<file path="src/rtl/serial_add_pkg.sv">
// serial_add_pkg
//    Shared definitions for the serial adder datapath: default operand width
//    and the loader/control state encoding.
package serial_add_pkg;

   // Default operand width for the accumulator, addend and loader.
   localparam int unsigned SerialWidth = 4;

   // Loader state: waiting for a pair, or serialising a word.
   typedef enum logic {
      StIdle  = 1'b0,
      StShift = 1'b1
   } serial_state_e;

endpackage

</file>
<file path="src/rtl/piso_shift_reg.sv">
// piso_shift_reg
//    Parallel-in serial-out shift register, LSB first, zero fill from the MSB.
//    A load takes priority over a shift on the same edge.
// Ports:
//    CLK    rising-edge clock
//    RSTn   asynchronous active-low reset, clears the register
//    load   capture d on the next edge
//    shift  shift right by one on the next edge (ignored while load is high)
//    d      parallel load value
//    q0     current serial bit (register bit 0)
module piso_shift_reg
   import serial_add_pkg::*;
#(
   parameter int unsigned WIDTH = SerialWidth
) (
   input  logic             CLK,
   input  logic             RSTn,
   input  logic             load,
   input  logic             shift,
   input  logic [WIDTH-1:0] d,
   output logic             q0
);

   logic [WIDTH-1:0] sh_q;
   logic [WIDTH-1:0] sh_d;

   always_comb begin
      sh_d = sh_q;
      if (load) begin
         sh_d = d;
      end else if (shift) begin
         sh_d = {1'b0, sh_q[WIDTH-1:1]};
      end
   end

   always_ff @(posedge CLK or negedge RSTn) begin
      if (!RSTn) begin
         sh_q <= '0;
      end else begin
         sh_q <= sh_d;
      end
   end

   assign q0 = sh_q[0];

endmodule

</file>
<file path="src/rtl/serial_operand_loader.sv">
// serial_operand_loader
//    Feed stage for the serial adder. Accepts an A/B operand pair through a
//    valid/ready handshake into a one-deep pending slot, then serialises each
//    pair LSB first on Xi/Yi with shift enable Sh. first_bit/last_bit mark the
//    word boundaries; done pulses for one cycle after the last bit.
// Ports:
//    CLK        rising-edge clock
//    RSTn       asynchronous active-low reset
//    in_valid   operand pair presented
//    in_ready   pending slot empty (registered)
//    a_in/b_in  operands A (accumulator side) and B (addend side)
//    St         run enable; low stalls the word in place
//    Sh         shift enable to the datapath
//    Xi/Yi      current A/B bit, zero whenever Sh is low
//    first_bit  bit 0 of a word is on Xi/Yi
//    last_bit   bit WIDTH-1 of a word is on Xi/Yi
//    busy       word in progress or pair pending
//    done       one-cycle pulse after the last bit of a word
module serial_operand_loader
   import serial_add_pkg::*;
#(
   parameter int unsigned WIDTH = SerialWidth
) (
   input  logic             CLK,
   input  logic             RSTn,
   input  logic             in_valid,
   output logic             in_ready,
   input  logic [WIDTH-1:0] a_in,
   input  logic [WIDTH-1:0] b_in,
   input  logic             St,
   output logic             Sh,
   output logic             Xi,
   output logic             Yi,
   output logic             first_bit,
   output logic             last_bit,
   output logic             busy,
   output logic             done
);

   localparam int unsigned CNT_W = $clog2(WIDTH);
   localparam logic [CNT_W-1:0] CntLast = CNT_W'(WIDTH - 1);

   serial_state_e    state_q, state_d;
   logic [CNT_W-1:0] cnt_q, cnt_d;
   logic             pend_valid_q, pend_valid_d;
   logic [WIDTH-1:0] a_pend_q, a_pend_d;
   logic [WIDTH-1:0] b_pend_q, b_pend_d;
   logic             done_q, done_d;

   logic             sh_en;
   logic             load;
   logic             a_bit;
   logic             b_bit;

   // Shifting only happens in SHIFT with St high; this also gates Xi/Yi.
   assign sh_en = (state_q == StShift) && St;

   always_comb begin
      state_d      = state_q;
      cnt_d        = cnt_q;
      pend_valid_d = pend_valid_q;
      a_pend_d     = a_pend_q;
      b_pend_d     = b_pend_q;
      done_d       = 1'b0;
      load         = 1'b0;

      // Acceptance requires an empty slot and loading requires a full one,
      // so the two never collide on the same edge.
      if (in_valid && !pend_valid_q) begin
         pend_valid_d = 1'b1;
         a_pend_d     = a_in;
         b_pend_d     = b_in;
      end

      case (state_q)
         StIdle: begin
            if (pend_valid_q) begin
               load         = 1'b1;
               cnt_d        = '0;
               pend_valid_d = 1'b0;
               state_d      = StShift;
            end
         end
         StShift: begin
            if (St) begin
               if (cnt_q == CntLast) begin
                  done_d = 1'b1;
                  cnt_d  = '0;
                  if (pend_valid_q) begin
                     // Back-to-back word: no idle bubble between words.
                     load         = 1'b1;
                     pend_valid_d = 1'b0;
                  end else begin
                     state_d = StIdle;
                  end
               end else begin
                  cnt_d = cnt_q + 1'b1;
               end
            end
         end
         default: state_d = StIdle;
      endcase
   end

   always_ff @(posedge CLK or negedge RSTn) begin
      if (!RSTn) begin
         state_q      <= StIdle;
         cnt_q        <= '0;
         pend_valid_q <= 1'b0;
         a_pend_q     <= '0;
         b_pend_q     <= '0;
         done_q       <= 1'b0;
      end else begin
         state_q      <= state_d;
         cnt_q        <= cnt_d;
         pend_valid_q <= pend_valid_d;
         a_pend_q     <= a_pend_d;
         b_pend_q     <= b_pend_d;
         done_q       <= done_d;
      end
   end

   piso_shift_reg #(
      .WIDTH (WIDTH)
   ) u_a_sh (
      .CLK   (CLK),
      .RSTn  (RSTn),
      .load  (load),
      .shift (sh_en),
      .d     (a_pend_q),
      .q0    (a_bit)
   );

   piso_shift_reg #(
      .WIDTH (WIDTH)
   ) u_b_sh (
      .CLK   (CLK),
      .RSTn  (RSTn),
      .load  (load),
      .shift (sh_en),
      .d     (b_pend_q),
      .q0    (b_bit)
   );

   assign in_ready  = !pend_valid_q;
   assign Sh        = sh_en;
   assign Xi        = sh_en & a_bit;
   assign Yi        = sh_en & b_bit;
   assign first_bit = sh_en && (cnt_q == '0);
   assign last_bit  = sh_en && (cnt_q == CntLast);
   assign busy      = (state_q == StShift) || pend_valid_q;
   assign done      = done_q;

endmodule
</file>
<file path="config.mk">
export PLATFORM = asap7
export DESIGN_NAME = serial_operand_loader
export DESIGN_NICKNAME = d
export VERILOG_FILES = /design/src/rtl/serial_add_pkg.sv /design/src/rtl/piso_shift_reg.sv /design/src/rtl/serial_operand_loader.sv
export SDC_FILE = /design/constraint.sdc
export NUM_CORES = 1
export LEC_CHECK = 0
export BUFFER_PORTS_ARGS = -buffer_cell BUFx3_ASAP7_75t_R
export CAP_MARGIN = 40
export CORE_MARGIN = 3
export CORE_UTILIZATION = 50
export CORNER = TC
export CTS_BUF_LIST = BUFx4_ASAP7_75t_R
export CTS_CLUSTER_DIAMETER = 15
export CTS_CLUSTER_SIZE = 30
export DETAILED_ROUTE_END_ITERATION = 16
export PLACE_DENSITY_LB_ADDON = 0.2
export SKIP_LAST_GASP = 1
export SYNTH_ARGS = -nofsm -noshare
export SYNTH_HDL_FRONTEND = slang
export SYNTH_SLANG_ARGS = --single-unit
</file>
<file path="constraint.sdc">
# times in ps, capacitances in fF
create_clock -name CLK -period 490 [get_ports CLK]
set_clock_uncertainty 20 [all_clocks]
set_input_delay 24.5 -clock CLK [delete_from_list [all_inputs] [get_ports CLK]]
set_output_delay 24.5 -clock CLK [all_outputs]
set_load 3 [all_outputs]
</file>
== Word level (Yosys, flattened, before mapping) ==
Index checks and enable logic that the tools add are counted.
Word-level totals
  bits in registers: 21
  input port bits: 12
  output and inout bits: 8
  logic and storage cells: 47
Operators by class
  add/subtract/negate cells: 1
  eq/ne operators: 3
  multiplexer cells: 23
  bitwise logic cells: 3
  reductions and logical operators: 9
Operators by type and width (number)
  2-to-1 mux 4 bit: 4
  2-to-1 mux 1 bit: 12
  2-to-1 mux 2 bit: 3
  one-hot mux 1 bit (2 select lines): 3
  logical AND 1 bit: 4
  inequality test 2 bit, second input constant: 2
  one-hot mux 2 bit (2 select lines): 1
  adder 2 x 1 -> 2 bit, second input constant: 1
  AND 1 bit: 2
  equality test 2 bit, second input constant: 1
  zero test 2 bit: 1
  AND reduction 2 bit: 1
  nonzero test 2 bit: 1
  zero test 1 bit: 1
  logical OR 1 bit: 1
  NOT 1 bit: 1

== Longest topological paths before layout ==
Gate-level depths: netlist (run 1).
  word-level depth: 7
  gate-level depth with buffers: 4
  depth with buffers taken out: 4

== Cells and area by module ==
Synthesis (run 1) repeated with hierarchy kept, for this count alone.
Unflattened totals
  cell total of the unflattened synthesis: 107
  area total of the unflattened synthesis: 15.469 um^2
Modules (own cells, without submodules)
  serial_operand_loader: times used 1, cells each 65, area an instance 9.404 um^2, sequential area each 4.928 um^2
  piso_shift_reg: times used 2, cells each 21, area an instance 3.033 um^2, sequential area each 1.516 um^2

== Worst setup path before layout (run 1) ==
Ideal clock, no wire load.
  path kind: flip-flop to flip-flop
  start: register pend_valid_q
  end: register a_pend_q[0]
  library setup time: 18.9 ps
  arrival time: 204.8 ps
  required time: 451.1 ps
  setup slack: 246.3 ps
  stages on the path, launching flop included: 4
  buffers on the path: 1
  clock period less this slack: 243.7 ps
  path through: DFFASRHQNx1 NAND2x1 BUFx2 OA21x2
On the way
  cells in the longest elaborated chain, start to end: 2
RTL lines
  start: declaration: RTL line serial_operand_loader.sv:45  | logic pend_valid_q, pend_valid_d;
  start signal: assignment: RTL line serial_operand_loader.sv:116  | pend_valid_q <= pend_valid_d;
  zero test 1 bit: RTL line serial_operand_loader.sv:69  | if (in_valid && !pend_valid_q) begin
  logical AND 1 bit: RTL line serial_operand_loader.sv:69
  end signal: assignment: RTL line serial_operand_loader.sv:117  | a_pend_q <= a_pend_d;
  end: declaration: RTL line serial_operand_loader.sv:46  | logic [WIDTH-1:0] a_pend_q, a_pend_d;
No other way between the ends.
A chain may end at the register's enable or synchronous reset.

== Worst setup path in the final report (run 1) ==
  start: register state_q
  end: output port first_bit
On the way
  cells in the longest elaborated chain, start to end: 2
RTL lines
  start: declaration: RTL line serial_operand_loader.sv:43  | serial_state_e state_q, state_d;
  start signal: assignment: RTL line serial_operand_loader.sv:107  | state_q <= StIdle;
  start signal: assignment: RTL line serial_operand_loader.sv:114  | state_q <= state_d;
  logical AND 1 bit: RTL line serial_operand_loader.sv:56  | assign sh_en = (state_q == StShift) && St;
  logical AND 1 bit: RTL line serial_operand_loader.sv:149  | assign first_bit = sh_en && (cnt_q == '0);
  end: declaration: RTL line serial_operand_loader.sv:34  | output logic first_bit,
No other way between the ends.

==> impl_results.md, run 1 <==
* CP Capture Type: output port
* Synth Flop Type: DFFASRHQNx1
* Rel. slew slack at 0.551
* Input/output buffers at 19
* Yosys reg bits at 21
* Post-CTS Resized at 0
* Critical Path AT at 281 ps
* Chip width at 11.3 um
* Clock Path Buffers at 2
* Die height at 11.3 um
* Final wirelength at 295 um
* Final nets at 160
* Post-synth cell types at 18
* Clock insertion delay at the later pin of the skew report at 53 ps
* Vias/cell at 5.77
* Antenna Diode Count at 0
* Fmax at 3070 MHz
* Gr ovfl total at 0
* Tightest Pin Transition at 144 ps
* CTS sink cnt at 21
* All-Layer GR Usage at 0.0292
* CTS tree: built
* Overall power at 217 uW
* Vias in the first global route at 987
* Routability cong. at 0.455
* Pre-Repair DR Iteration Count at 2
* Initial Util at 0.556
* Setup TNS at 0 ps
* Largest net degree at the start of global routing at 22
* Status: completed
* Share of layout cells above drive strength 1 at 0.422
* Post-synth top area share at 0.557
* CTS buffer count at 3
* WL per Instance at 1.61 um
* 1st-iter DRT viols at 16
* Syn Std Cell Area at 14.3 um2
* Final Hold Viols at 0
* Fill cells at 142
* Root Buffer: BUFx4
* Core footprint at 25.7 um2
* Die area at 129 um2
* Syn Inst Count at 84
* Synth area leaders: DFFASRHQNx1 (56%), AOI221x1 (8.6%), NAND2x1 (8.0%)
* Period minus WS final at 325 ps
* H-tree Lvls at 1
* Synth cell count leaders: DFFASRHQNx1 (21), NAND2x1 (13), OA21x2 (11)
* Part of the cycle the worst path needs at 0.664
* Yosys top cell by area: DFFASRHQNx1
* Worst Path Required at 446 ps
* Site Rows at 18
* Synth warn at 1
* Worst-path clk slew at 24 ps
* CP max FO at 11
* Placed cell area at 17.7 um2
* Hold Path Class: input pin to flip-flop
* Pwr dens at 11000 nW/um2
* Post-route ant nets at 0
* Max IR drop VDD at 4580 uV
* Static Leak at 0.0125 uW
* Sequential area share after synthesis at 0.557
* DRC Markers at 0
* Final setup vio count at 0
* Area Growth Syn to Fin at 37.8%
* # IOs at 20
* Worst setup SP type: flip-flop
* Top-count cell post-synth: DFFASRHQNx1
* Final hold slack at 4.29 ps
* CTS Hold Bufs at 23
* Synthesized area per cell at 0.170 um2
* RSZ-0062 raised after global routing: no
* Final instance area at 19.7 um2
* Async SR Flop Fraction at 1.00
* Post-detail-place hpwl at 220 um
* Crit path kind: flip-flop to output port
* Pins over their slew limit at 0
* First-pass GRT wire length at 471 um
* Max-cap violations at 0
* Setup Buffers After CTS at 0
* Vias at 1055
-- path summary, 6_finish.rpt --
check / from / endpoint / slack, ps / depth (start not counted)
hold / removal: a_in[0] / a_pend_q[0] / 4 / 4
min in group asynchronous: RSTn / done / 5 / 4
setup / recovery: state_q / first_bit / 165 / 5
hold reg to reg: u_a_sh.sh_q[3] / u_a_sh.sh_q[3] / 39 / 1
max in group asynchronous: RSTn / b_pend_q[0] / 422 / 4
setup reg to reg: pend_valid_q / b_pend_q[0] / 243 / 2
-- cell families (layout without fill, tap and decap cells) --
family,Yosys count,after routing,share of synthesized area
AO/OA/AOI/OAI,24,24,0.219
other,1,21,0.00306
flip-flops,21,21,0.557
AND/OR/NAND/NOR,28,28,0.183
buffers and inverters,10,53,0.0377
-- critical path: stages (launching register included) --
cell and delay, ps:
DFFASRHQNx1 83, INVx1 54, NAND2x1 27, INVx1 17, AND3x1 26, BUFx3 21
-- where the power goes --
| part | total, uW | switching [uW] | internal (uW) |
|---|---|---|---|
| sequential | 107 | 21.3 | 85.3 |
| clock | 27.2 | 15.6 | 11.7 |
| combinational | 83.0 | 40.3 | 42.6 |
-- state kept, by name, summed over array words and instances (netlist names) --
signal,flops
a_pend_q,4
b_pend_q,4
cnt_q,2
done,1
pend_valid_q,1
state_q,1
u_a_sh.sh_q,4
u_b_sh.sh_q,4
-- area by class of cell --
| class | instances | area, um2 | share of cell area |
|---|---|---|---|
| Clock buffer | 3 | 0.306 | 0.0155 |
| Sequential cell | 21 | 7.96 | 0.404 |
| Inverter | 7 | 0.321 | 0.0163 |
| Tap cell | 36 | 1.05 | 0.0533 |
| Clock inverter | 1 | 0.0583 | 0.00296 |
| Multi-Input combinational cell | 52 | 5.76 | 0.292 |
| Tie cell | 21 | 0.919 | 0.0466 |
| Timing Repair Buffer | 42 | 3.34 | 0.169 |
-- routing by layer --
layer	GRT usage	wire, um	vias up
M1	-	-	401
M2	0.0544	99	580
M3	0.0558	144	65
M4	0.0222	42	9
M5	0.0112	9	0
M6	0	0	0
M7	0	0	-
-- through the flow --
| step | util | instances | worst slack [ps] |
|---|---|---|---|
| 5_1_grt | 0.766 | 183 | 152 |
| 6_report | 0.766 | 183 | 165 |
| 3_5_place_dp | 0.687 | 156 | 225 |
| 3_3_place_gp | 0.687 | 156 | 229 |
| 2_1_floorplan | - | 104 | 246 |
| 4_1_cts | 0.766 | 183 | 164 |
-- cells in the final DEF, fill, tap and decap left out, drive strengths merged --
cell	Yosys	routed
BUF	3	45
AO21	3	3
NOR2	3	3
TIEHI	1	21
AND3	2	2
AND2	2	2
AND4	6	6
OR4	1	1
AOI221	6	6
NAND2	14	14
AO32	1	1
INV	7	8
OAI22	2	2
OA21	11	11
OAI21	1	1
DFFASRHQN	21	21
No activity file was read; power rests on OpenSTA's default activity.
==> inputs of run 2 (changes only) <==
clock period = 260 ps   (was 490 ps; I/O delays follow)
==> run 2 against run 1 <==
Count of clock-buffer cells in the layout unchanged. Register-to-register slack got worse by 220 ps. Flip-flop and latch count did not move. Cell count increased by 8.7%. Setup slack got worse by 160 ps. Highest routed layer unchanged. Critical endpoint is now last_bit. Total power grew 110%. Critical path depth shrank 1. First-iteration DRC count stayed put. Wire length rose by 7.1%.
==> impl_results.md, run 2 (same netlist as run 1, synthesis figures left out) <==
* Status: completed
* Clock Path Buffers at 2
* Site Rows at 18
* Worst Path Required at 227 ps
* Reg2reg path depth at 6
* DRT M2 WL at 114 um
* Final nets at 176
* Core footprint at 25.7 um2
* Part of the cycle the worst path needs at 0.972
* Fin cells at 199
* Most frequent cells in the layout: BUFx2 (33), BUFx3 (25), DFFASRHQNx1 (21), TIEHIx1 (21), NAND2x1 (13)
* Flop-to-flop setup slack at 27 ps
* Vias/cell at 5.45
* Chip width at 11.3 um
* Final Hold Viols at 0
* # placed instances at 160
* Worst setup SP type: flip-flop
* Post-layout util at 0.816
* Hold path cells at 4
* Period minus WS final at 253 ps
* First-pass GRT wire length at 519 um
* Max IR drop VDD at 9940 uV
* # IOs at 20
* Area Growth Syn to Fin at 46.7%
* Vias in the first global route at 1053
* Clock power frac at 0.116
* Root Buffer: BUFx4
* Largest net degree at the start of global routing at 22
* Critical Path AT at 220 ps
* CP Capture Type: output port
* Wire length on M3 at 156 um
* H-tree Lvls at 1
* CTS sink cnt at 21
* Clock insertion delay at the later pin of the skew report at 52 ps
* Rel. slew slack at 0.716
* Pre-CTS setup slack at 34.4 ps
* 1st-iter DRT viols at 16
* Tightest Pin Transition at 90.7 ps
* Setup WS post-layout at 7.35 ps
* RSZ-0062 raised after global routing: yes
* Sequential Power Share at 0.440
* All-Layer GR Usage at 0.0322
* Input/output buffers at 19
* Worst-path clk slew at 23 ps
* Combinational power share at 0.444
* Final setup vio count at 0
* Pre-Repair DR Iteration Count at 2
* Die area at 129 um2
* Pins over their slew limit at 0
* Routability cong. at 0.458
* Initial Util at 0.556
* Post-route ant nets at 0
* Share of layout cells above drive strength 1 at 0.485
* CTS tree: built
* Hold Path Class: input pin to flip-flop
* Switching Share at 0.349
* Final hold slack at 2.62 ps
* Commonest non-fill, non-tap cell in the layout: BUFx2
* DRC Markers at 0
* Post-detail-place hpwl at 218 um
* Crit path kind: flip-flop to output port
* Max-cap violations at 0
* Fmax at 3960 MHz
* Antenna Diode Count at 0
* P_int at 289 uW
* Gr ovfl total at 0
* Final wirelength at 316 um
* WL per Instance at 1.59 um
* Vias at 1084
* M4 routed WL at 31 um
* CP max FO at 10
* Die height at 11.3 um
* Static Leak at 0.0141 uW
* Pwr dens at 21200 nW/um2
* CTS buffer count at 3
* Net Sw Power at 155 uW
[run 2: metrics by stage]
stage	power (uW)	TNS, ps	area [um2]
after global placement	360	0	18.0
after detailed placement	363	0	18.0
final	444	0	21.0
after floorplan	321	0	15.2
after CTS	442	0	20.9
after global routing	462	-2.25	21.0
[run 2: area by class of cell]
class / instances / area [um2]
Multi-Input combinational cell: 52 / 5.76
Clock buffer: 3 / 0.306
Inverter: 7 / 0.335
Sequential cell: 21 / 7.96
Fill cell: 112 / 4.74
Tap cell: 36 / 1.05
Timing Repair Buffer: 58 / 4.59
Tie cell: 21 / 0.919
Clock inverter: 1 / 0.0583
[run 2: what timing repair did]
action / in CTS / in global routing
setup endpoints to repair: 2 / 2
gates cloned: 0 / 0
setup buffers: 1 / 1
hold endpoints to repair: 42 / 0
hold buffers: 33 / 0
gates resized for setup: 0 / 1
[run 2: power by group through the flow]
| stage | Combinational [uW] | Sequential, uW | Clock (uW) |
|---|---|---|---|
| 2_1_floorplan | 120 | 200 | 0 |
| 3_3_place_gp | 161 | 199 | 0 |
| 3_5_place_dp | 164 | 200 | 0 |
| 4_1_cts | 196 | 196 | 51.1 |
| 5_1_grt | 208 | 199 | 55.1 |
| 6_report | 197 | 196 | 51.4 |
[run 2: layer usage]
metal,share of wire,vias to the layer above,global-route usage
M2,0.36,590,0.0619
M4,0.098,9,0.0181
M6,0,0,0
M5,0.044,0,0.0141
M7,0,-,0
M1,-,433,-
M3,0.49,52,0.0632
[run 2: path summary, 6_finish.rpt]
check / start / to
setup / recovery: state_q / last_bit
hold / removal: St / cnt_q[0]
setup reg to reg: pend_valid_q / pend_valid_q
hold reg to reg: b_pend_q[3] / u_b_sh.sh_q[3]
max in group asynchronous: RSTn / u_a_sh.sh_q[2]
min in group asynchronous: RSTn / state_q
[run 2: critical path, cell delays in order, from the launching register on]
cell	delay [ps]
DFFASRHQNx1	68
INVx2	15
BUFx3	27
AND3x1	32
BUFx3	23
